===== src/rtl/video_timing_pkg.sv =====
// video_timing_pkg
// Shared timing constants for the 1024x768 @ 60 Hz raster and the state
// type of the timing generator.
//
// Defaults: 1024+24+136+160 = 1344 clocks per line,
//           768+3+6+29 = 806 lines per frame.
// hsync is active over h = 1048..1183, vsync over v = 771..776.
// Counter widths are fixed: 11 bits horizontal, 10 bits vertical.
package video_timing_pkg;

  localparam int H_W = 11;
  localparam int V_W = 10;

  localparam int H_VISIBLE_DEF = 1024;
  localparam int H_FP_DEF      = 24;
  localparam int H_SYNC_DEF    = 136;
  localparam int H_BP_DEF      = 160;
  localparam int V_VISIBLE_DEF = 768;
  localparam int V_FP_DEF      = 3;
  localparam int V_SYNC_DEF    = 6;
  localparam int V_BP_DEF      = 29;

  localparam int H_TOTAL_DEF     = H_VISIBLE_DEF + H_FP_DEF + H_SYNC_DEF + H_BP_DEF;
  localparam int V_TOTAL_DEF     = V_VISIBLE_DEF + V_FP_DEF + V_SYNC_DEF + V_BP_DEF;
  localparam int HSYNC_START_DEF = H_VISIBLE_DEF + H_FP_DEF;
  localparam int HSYNC_END_DEF   = HSYNC_START_DEF + H_SYNC_DEF;
  localparam int VSYNC_START_DEF = V_VISIBLE_DEF + V_FP_DEF;
  localparam int VSYNC_END_DEF   = VSYNC_START_DEF + V_SYNC_DEF;

  typedef enum logic {
    WAIT_LOCK = 1'b0,
    RUN       = 1'b1
  } vt_state_e;

  // Half-open window test [lo, hi) used for the sync pulse decode.
  function automatic logic in_window(input logic [H_W-1:0] val,
                                     input logic [H_W-1:0] lo,
                                     input logic [H_W-1:0] hi);
    return (val >= lo) && (val < hi);
  endfunction

endpackage


===== src/rtl/sync_2ff.sv =====
// sync_2ff
// Two-flop synchronizer for a single asynchronous level.
//
// Ports:
//   clk   - destination clock
//   rst_n - asynchronous active-low reset, clears both flops
//   d     - asynchronous input level
//   q     - level synchronized to clk (2 cycles of latency)
module sync_2ff (
  input  logic clk,
  input  logic rst_n,
  input  logic d,
  output logic q
);

  logic meta;

  always_ff @(posedge clk or negedge rst_n) begin
    if (!rst_n) begin
      meta <= 1'b0;
      q    <= 1'b0;
    end else begin
      meta <= d;
      q    <= meta;
    end
  end

endmodule


===== src/rtl/vga_timing_1024x768.sv =====
// vga_timing_1024x768
// Raster timing generator for 1024x768. Waits for the pixel PLL to report
// a stable lock for LOCK_HOLD consecutive cycles, then free-runs the h/v
// counters and decodes sync, display enable and coordinates from them.
// Losing lock drops back to qualification and idles every output.
//
// Ports:
//   clk_pixel   - 65 MHz pixel clock
//   rst_n       - asynchronous active-low reset
//   locked      - PLL lock, asynchronous to clk_pixel
//   hsync_n     - horizontal sync, active low
//   vsync_n     - vertical sync, active low
//   de          - display enable, high on visible pixels
//   x, y        - pixel column / row while de=1, otherwise 0
//   frame_start - one-cycle pulse at pixel (0,0)
//   line_start  - one-cycle pulse at x=0 of every visible line
//   running     - high while the generator is in RUN
module vga_timing_1024x768
  import video_timing_pkg::*;
#(
  parameter int H_VISIBLE = H_VISIBLE_DEF,
  parameter int H_FP      = H_FP_DEF,
  parameter int H_SYNC    = H_SYNC_DEF,
  parameter int H_BP      = H_BP_DEF,
  parameter int V_VISIBLE = V_VISIBLE_DEF,
  parameter int V_FP      = V_FP_DEF,
  parameter int V_SYNC    = V_SYNC_DEF,
  parameter int V_BP      = V_BP_DEF,
  parameter int LOCK_HOLD = 16
) (
  input  logic           clk_pixel,
  input  logic           rst_n,
  input  logic           locked,
  output logic           hsync_n,
  output logic           vsync_n,
  output logic           de,
  output logic [H_W-1:0] x,
  output logic [V_W-1:0] y,
  output logic           frame_start,
  output logic           line_start,
  output logic           running
);

  localparam logic [H_W-1:0] H_VIS  = H_W'(H_VISIBLE);
  localparam logic [H_W-1:0] H_LAST = H_W'(H_VISIBLE + H_FP + H_SYNC + H_BP - 1);
  localparam logic [H_W-1:0] HS_BEG = H_W'(H_VISIBLE + H_FP);
  localparam logic [H_W-1:0] HS_END = H_W'(H_VISIBLE + H_FP + H_SYNC);
  localparam logic [V_W-1:0] V_VIS  = V_W'(V_VISIBLE);
  localparam logic [V_W-1:0] V_LAST = V_W'(V_VISIBLE + V_FP + V_SYNC + V_BP - 1);
  // Vertical window bounds widened to H_W so one window function serves both.
  localparam logic [H_W-1:0] VS_BEG = H_W'(V_VISIBLE + V_FP);
  localparam logic [H_W-1:0] VS_END = H_W'(V_VISIBLE + V_FP + V_SYNC);

  localparam int                 HOLD_W    = (LOCK_HOLD > 1) ? $clog2(LOCK_HOLD) : 1;
  localparam logic [HOLD_W-1:0]  HOLD_LAST = HOLD_W'(LOCK_HOLD - 1);

  logic              locked_s;
  vt_state_e         state;
  logic [HOLD_W-1:0] hold;
  logic [H_W-1:0]    h_p0;
  logic [V_W-1:0]    v_p0;
  logic              vis_p0;
  logic              h_last_p0;
  logic              v_last_p0;

  sync_2ff u_lock_sync (
    .clk   (clk_pixel),
    .rst_n (rst_n),
    .d     (locked),
    .q     (locked_s)
  );

  assign h_last_p0 = (h_p0 == H_LAST);
  assign v_last_p0 = (v_p0 == V_LAST);
  assign vis_p0    = (h_p0 < H_VIS) && (v_p0 < V_VIS);

  // Stage 0: lock qualification FSM and raster counters. Counters sit at
  // (0,0) throughout WAIT_LOCK so the first RUN cycle is pixel (0,0).
  always_ff @(posedge clk_pixel or negedge rst_n) begin
    if (!rst_n) begin
      state   <= WAIT_LOCK;
      hold    <= '0;
      h_p0    <= '0;
      v_p0    <= '0;
      running <= 1'b0;
    end else begin
      case (state)
        WAIT_LOCK: begin
          h_p0 <= '0;
          v_p0 <= '0;
          if (!locked_s) begin
            hold <= '0;
          end else if (hold == HOLD_LAST) begin
            state   <= RUN;
            running <= 1'b1;
            hold    <= '0;
          end else begin
            hold <= hold + HOLD_W'(1);
          end
        end
        RUN: begin
          if (!locked_s) begin
            state   <= WAIT_LOCK;
            running <= 1'b0;
            hold    <= '0;
            h_p0    <= '0;
            v_p0    <= '0;
          end else begin
            h_p0 <= h_last_p0 ? '0 : h_p0 + H_W'(1);
            if (h_last_p0) begin
              v_p0 <= v_last_p0 ? '0 : v_p0 + V_W'(1);
            end
          end
        end
        default: begin
          state   <= WAIT_LOCK;
          running <= 1'b0;
        end
      endcase
    end
  end

  // Stage 1: registered decode of the counters. Outside RUN everything
  // idles, which delays the lock-loss idle by one cycle after running falls.
  always_ff @(posedge clk_pixel or negedge rst_n) begin
    if (!rst_n) begin
      hsync_n     <= 1'b1;
      vsync_n     <= 1'b1;
      de          <= 1'b0;
      x           <= '0;
      y           <= '0;
      frame_start <= 1'b0;
      line_start  <= 1'b0;
    end else if (state == RUN) begin
      hsync_n     <= !in_window(h_p0, HS_BEG, HS_END);
      vsync_n     <= !in_window(H_W'(v_p0), VS_BEG, VS_END);
      de          <= vis_p0;
      x           <= vis_p0 ? h_p0 : '0;
      y           <= vis_p0 ? v_p0 : '0;
      frame_start <= (h_p0 == '0) && (v_p0 == '0);
      line_start  <= (h_p0 == '0) && (v_p0 < V_VIS);
    end else begin
      hsync_n     <= 1'b1;
      vsync_n     <= 1'b1;
      de          <= 1'b0;
      x           <= '0;
      y           <= '0;
      frame_start <= 1'b0;
      line_start  <= 1'b0;
    end
  end

endmodule

===== config.mk =====
export PLATFORM = asap7
export DESIGN_NAME = vga_timing_1024x768
export DESIGN_NICKNAME = d
export VERILOG_FILES = /design/src/rtl/video_timing_pkg.sv /design/src/rtl/sync_2ff.sv /design/src/rtl/vga_timing_1024x768.sv
export SDC_FILE = /design/constraint.sdc
export NUM_CORES = 1
export LEC_CHECK = 0
export ABC_AREA = 1
export BUFFER_PORTS_ARGS = -buffer_cell BUFx2_ASAP7_75t_R
export CORE_UTILIZATION = 35
export CORNER = BC
export DETAILED_ROUTE_END_ITERATION = 8
export GPL_ROUTABILITY_DRIVEN = 1
export PLACE_DENSITY = 0.58
export SLEW_MARGIN = 15
export SYNTH_ARGS = -nofsm -noshare
export SYNTH_HDL_FRONTEND = slang
export SYNTH_SLANG_ARGS = --single-unit

===== constraint.sdc =====
# times in ps, capacitances in fF
create_clock -name clk_pixel -period 240 [get_ports clk_pixel]
set_input_delay 24 -clock clk_pixel [delete_from_list [all_inputs] [get_ports clk_pixel]]
set_output_delay 24 -clock clk_pixel [all_outputs]
set_load 2 [all_outputs]

==> summary.txt, run 1 <==
STA
  • Slew @ Worst Pin: 102 ps
  • Final period util: 0.877
  • Relative slew margins: 0.682
  • Max Fclk: 4750 MHz
  • Worst Clk Skew: 5.01 ps
  • RSZ-0062 raised after global routing: false
  • Slew Viols, Final: 0
  • Count of final setup violators: 0
  • Final setup TNS: 0 ps
  • Fin Hold WS: -2.33 ps
  • Hold Fails Final Rpt: 2
  • Final min period: 210 ps

Logic synthesis
  • Most common cell in the synthesized netlist: DFFASRHQNx1
  • Synth area leaders: DFFASRHQNx1, NOR2x1, INVx1
  • Syn Inst Count: 272
  • Mean post-synth cell area: 0.144 sq um
  • Post-synth top cells: DFFASRHQNx1, INVx1, NOR2x1
  • Count of warnings emitted by yosys: 1
  • Synthesized cell area: 39.2 sq um
  • Cell taking the most area after synthesis: DFFASRHQNx1
  • Seq cells post-synth: 54
  • Sequential share of the synthesized area: 0.523
  • FFs w/ async S/R, synth: 1.00
  • Yosys top cell area share: 0.523
  • Yosys cell types: 31
  • Ys flop type: DFFASRHQNx1

Layout
  • Fillers: 568
  • Nets: 364
  • Reg area: 20.5 sq um
  • Synth-to-layout area growth: 18.1%
  • Fraction of layout cells with a size suffix above 1: 0.254
  • Ant diodes: 0
  • Non-filler cells, final: 438
  • Multi-input logic area: 15.3 sq um
  • Fin area: 46.2 sq um

Setup path
  • Kind of critical path: flip-flop to flip-flop
  • Worst r2r src: h_p0[0]
  • Worst EP required: 280 ps
  • Crit path launch type: flip-flop
  • Worst Setup End Kind: flip-flop
  • Worst EP arrival: 250 ps
  • Setup slack, reg-to-reg: 30 ps
  • CP max FO: 11
  • R2R cell count: 7
  • R2r endpoint: v_p0[8]

Power and ir drop
  • Lkg Pwr: 20.0 nW
  • VDD IR-drop max: 2.68 mV
  • Final Total Pwr: 362 uW
  • Pwr/cell area: 7840 nW/um^2

Place
  • Global placement routability congestion: 0.552
  • HPWL Detailed: 482 um
  • Placed Cells: 426
  • Port buffer count: 28
  • Dpl cell area: 45.4 sq um

Run status
  • Status: finished, violations left
  • Failing checks: hold timing

Clocking
  • Clock Sinks: 54
  • # H-tree levels: 2
  • Skew-Pair Late Insertion Delay: 44 ps
  • Setup bufs post-CTS: 0
  • CTS root buf: BUFx2
  • # resized after CTS: 0
  • CTS Hold Bufs: 4
  • Clk buf depth: 2
  • CTS Buf Count: 5
  • Clock transition at path regs: 36 ps
  • CTS tree: built

Drt
  • Routed WL per cell: 1.42 um
  • Wl on M2: 257 um
  • DR pass1 iterations: 3
  • Final WL: 623 um
  • Vias: 2315
  • M4 routed WL: 48 um
  • Post-DRT Antenna Nets: 0
  • Routed vias/inst: 5.29
  • DRC errors left: 0
  • M3 wire length: 302 um
  • Starting DRC count in detailed routing: 34

Floorplan
  • Core box area: 108 sq um
  • Std-Cell Rows: 38
  • Die area: 158 sq um
  • Die height: 12.6 um
  • IO Pins: 30
  • Die width: 12.6 um
  • Initial core utilization: 0.362

Min path
  • Hold/Removal Path Class: primary input to async pin

Global routing
  • First-pass GRT wire length: 1040 um
  • Grt total ovfl: 0
  • Vias in the first global route: 2203
  • All-Layer GR Usage: 0.0496
  • Largest net degree at the start of global routing: 29

Job
  • Max-Cap Viols: 0
## worst max-delay path by stage
stage,from,endpoint,slack [ps]
after CTS,h_p0[0],v_p0[8],31
after detailed placement,h_p0[0],v_p0[8],38
after floorplan,h_p0[9],h_p0[9],65
final,h_p0[0],v_p0[8],30
after global placement,h_p0[0],v_p0[8],42
after global routing,h_p0[0],v_p0[8],22
## metal layers
metal / global-route usage / up-vias / share of wire
M7: 0 / - / 0
M6: 0 / 0 / 0
M5: 0.0145 / 0 / 0.024
M4: 0.0173 / 19 / 0.077
M3: 0.0958 / 93 / 0.48
M2: 0.116 / 1256 / 0.41
M1: - / 947 / -
## state kept, by name (all words and copies together), names as in the netlist
signal            count
de                    1
frame_start           1
h_p0                 11
hold                  4
hsync_n               1
line_start            1
running               1
state                 1
u_lock_sync.meta      1
u_lock_sync.q         1
v_p0                 10
vsync_n               1
x                    10
y                    10
## where the power goes
group          internal (mW)  switching, mW
combinational        0.00434         0.0171
sequential             0.192        0.00213
clock                 0.0394          0.107
## cell usage in the layout (no fill, tap or decap)
master,instances
DFFASRHQNx1,54
TIEHIx1,54
INVx1,52
BUFx2,38
NOR2x1,33
AND2x2,24
NAND2x1,21
AND3x1,16
AO21x1,15
NOR2x2,10
OAI21x1,7
NAND2x2,4
AOI21x1,4
BUFx3,4
INVx2,3
NAND3x1,3
NOR3x1,3
INVx4,2
OR5x1,2
AO32x1,2
OA21x2,2
AO21x2,1
XOR2x2,1
AND4x2,1
AND4x1,1
AND5x1,1
OR4x1,1
OA22x2,1
TIELOx1,1
INVx3,1
## stage by stage
stage               setup WS (ps)  utilization  hold WS [ps]
floorplan                    65.4            -         -1.79
detailed placement           38.1        0.420          25.1
CTS                          31.3        0.428          1.06
global placement             42.0        0.420          25.1
global route                 22.1        0.428         0.599
finish                       29.5        0.428         -2.33
## worst max-delay path, stage by stage, from the launching register on
cell and delay, ps:
DFFASRHQNx1 64, NOR2x2 20, NAND2x2 21, NOR2x2 11, AOI21x1 35, NOR2x1 26
NAND2x1 16, OAI21x1 9
## cells by family (layout without fill, tap and decap cells)
group,count (synthesis),in the layout,share of synthesized area
compound gates,32,32,0.0838
xor+xnor,1,1,0.00410
buf+inv,63,100,0.0834
flops,54,54,0.523
other cells,2,55,0.00223
simple gates,120,120,0.304
## area by class of cell
class,instances,area share
Clock buffer,6,0.00946
Multi-Input combinational cell,153,0.332
Inverter,56,0.0549
Sequential cell,54,0.443
Tap cell,76,0.0479
Clock inverter,2,0.00347
Tie cell,55,0.0520
Timing Repair Buffer,36,0.0580
(Power assumes the default switching activity.)
==> run 2: changes to the inputs <==
Settings changed: REMOVE_ABC_BUFFERS from default to 1.
==> run 2 against run 1 <==
Against the previous run:
- final cell count rose by 0.46%
- the flow now finishes without violations
- first-iteration DRC count rose by 15%
- non-clock buffer count rose by 2
- power rose by 0.60%
- hold slack improved by 11 ps
- die area did not move
- via count rose by 0.99%
- critical endpoint unchanged
- count of clock-buffer cells in the layout did not move
- highest routed layer unchanged
==> summary.txt, run 2 (same netlist as run 1, synthesis figures left out) <==
Global routing
  • All-Layer GR Usage: 0.0503 (+0.000691)
  • Vias in the first global route: 2215 (+0.54%)
  • First-pass GRT wire length: 1060 um (+1.8%)
  • Largest net degree at the start of global routing: 24 (-17%)
  • Grt total ovfl: 0 (unchanged)

Setup path
  • Setup slack, reg-to-reg: 34 ps (+5 ps)
  • R2r endpoint: v_p0[8]
  • Kind of critical path: flip-flop to flip-flop
  • CP Cell Sequence: NOR2x2, NAND2x2, NOR2x2, AOI21x1, NOR2x1, NAND2x1, OAI21x1
  • Worst Setup End Kind: flip-flop
  • Crit path launch type: flip-flop
  • Worst r2r src: h_p0[0]
  • R2R cell count: 7 (unchanged)
  • Worst EP arrival: 247 ps (-3 ps)
  • Worst EP required: 281 ps (about the same)
  • CP max FO: 11 (unchanged)
  • Most frequent CP cell: NOR2x2
  • Maximum single-stage delay on the critical path: 64 ps (about the same)
  • Critical Path Slowest Stage Cell: DFFASRHQNx1

STA
  • Relative slew margins: 0.689 (+0.00730)
  • Max Fclk: 4860 MHz (+2.2%)
  • Final period util: 0.858 (-0.0188)
  • Final min period: 206 ps (-4.52 ps)
  • Hold Fails Final Rpt: 0 (-2)
  • Count of final setup violators: 0 (unchanged)
  • Worst Clk Skew: 4.74 ps (-0.265 ps)
  • Slew @ Worst Pin: 99.4 ps (-2.33 ps)
  • Final setup TNS: 0 ps (unchanged)
  • Slew Viols, Final: 0 (unchanged)
  • RSZ-0062 raised after global routing: false

Power and ir drop
  • Net Sw Power: 128 uW (+1.3%)
  • Power share of the combinational group: 0.061 (+0.002)
  • Int Power: 237 uW (+0.24%)
  • Clock power share: 0.406 (about the same)
  • Flop pwr share: 0.533 (-0.003)
  • VDD IR-drop max: 3.25 mV (+21%)
  • Net Sw Frac: 0.351 (+0.00236)
  • Pwr/cell area: 7860 nW/um^2 (+0.29%)
  • Lkg Pwr: 20.1 nW (+0.43%)

Floorplan
  • IO Pins: 30 (unchanged)
  • Initial core utilization: 0.362 (unchanged)
  • Core box area: 108 sq um (unchanged)
  • Die height: 12.6 um (unchanged)
  • Die width: 12.6 um (unchanged)
  • Die area: 158 sq um (unchanged)
  • Std-Cell Rows: 38 (unchanged)

Run status
  • Status: completed

Drt
  • Routed vias/inst: 5.31 (+0.53%)
  • Vias: 2338 (+0.99%)
  • DR pass1 iterations: 2 (-1)
  • Post-DRT Antenna Nets: 0 (unchanged)
  • M3 wire length: 299 um (-0.99%)
  • Starting DRC count in detailed routing: 39 (+15%)
  • Wl on M2: 272 um (+5.8%)
  • Final WL: 625 um (+0.32%)
  • DRC errors left: 0 (unchanged)
  • Routed WL per cell: 1.42 um (-0.13%)
  • M4 routed WL: 38 um (-21%)

Clocking
  • Clk buf depth: 2 (unchanged)
  • # H-tree levels: 2 (unchanged)
  • Setup bufs post-CTS: 0 (unchanged)
  • CTS Buf Count: 5 (unchanged)
  • # resized after CTS: 0 (unchanged)
  • Skew-Pair Late Insertion Delay: 44 ps (about the same)
  • Clock Sinks: 54 (unchanged)
  • CTS tree: built
  • CTS Hold Bufs: 6 (+2)
  • CTS root buf: BUFx2
  • Clock transition at path regs: 36 ps (about the same)

Layout
  • Ant diodes: 0 (unchanged)
  • Fraction of layout cells with a size suffix above 1: 0.258 (+0.00410)
  • Largest register FFs: 11 (unchanged)
  • Most frequent cells in the layout: DFFASRHQNx1, TIEHIx1, INVx1, BUFx2, NOR2x1
  • Non-filler cells, final: 440 (+0.46%)
  • Fillers: 562 (-1.1%)
  • Synth-to-layout area growth: 18.5%
  • Most flop-heavy register: h_p0
  • Nets: 366 (+0.55%)

Job
  • Max-Cap Viols: 0 (unchanged)

Place
  • Global placement routability congestion: 0.566 (+2.7%)
  • Placed Cells: 426 (unchanged)
  • HPWL Detailed: 487 um (+0.93%)
  • Port buffer count: 28 (unchanged)

Min path
  • Hold/Removal Path Class: primary input to async pin
-- run 2: cell types whose count changed in the layout (fill, tap and decap cells not counted) --
| cell | previous run | this run |
|---|---|---|
| BUFx2 | 38 | 40 |
-- run 2: layout make-up --
cell class	instances	area [sq um]	area share
inverter	56	2.54	0.0547
tap	76	2.22	0.0478
clock inverter	2	0.160	0.00346
clock buffer	6	0.437	0.00943
tie	55	2.41	0.0519
timing repair buffer	38	2.83	0.0610
multi-input combinational	153	15.3	0.331
sequential	54	20.5	0.441
-- run 2: power groups by stage --
stage	Clock (mW)	Sequential (mW)	Combinational (mW)
2_1_floorplan	0	0.201	0.0112
4_1_cts	0.152	0.194	0.0222
5_1_grt	0.161	0.195	0.0243
6_report	0.148	0.194	0.0223
3_3_place_gp	0	0.201	0.0199
3_5_place_dp	0	0.201	0.0200
-- run 2: worst max path at each step --
stage / cells after the start / endpoint / slack, ps / start
2_1_floorplan: 7 / v_p0[8] / 56 / h_p0[0]
3_3_place_gp: 7 / v_p0[8] / 43 / h_p0[0]
3_5_place_dp: 7 / v_p0[8] / 39 / h_p0[0]
4_1_cts: 7 / v_p0[8] / 33 / h_p0[0]
5_1_grt: 7 / v_p0[8] / 25 / h_p0[0]
6_report: 7 / v_p0[8] / 34 / h_p0[0]
-- run 2: critical path: cells and delay by family (launching register included) --
family / cells / cell delay (ps)
AOI/OAI and AO/OA: 2 / 43
and+or+nand+nor: 5 / 92
DFF: 1 / 64
-- run 2: layer usage --
layer | global-route usage | vias to the layer above | part of all wire
M3 | 0.0984 | 74 | 0.48
M7 | 0 | - | 0
M5 | 0.0163 | 0 | 0.024
M2 | 0.115 | 1298 | 0.44
M6 | 0 | 0 | 0
M4 | 0.0170 | 15 | 0.061
M1 | - | 951 | -
-- run 2: metrics by stage --
step	hold WS [ps]	total power, mW	util	instance area [sq um]	setup WS (ps)
global placement	25.1	0.221	0.420	45.4	43.1
finish	8.82	0.365	0.429	46.4	34.1
CTS	8.48	0.369	0.429	46.4	33.2
global route	8.19	0.379	0.429	46.4	25.2
floorplan	-1.79	0.212	-	40.8	55.5
detailed placement	25.2	0.221	0.420	45.4	39.2
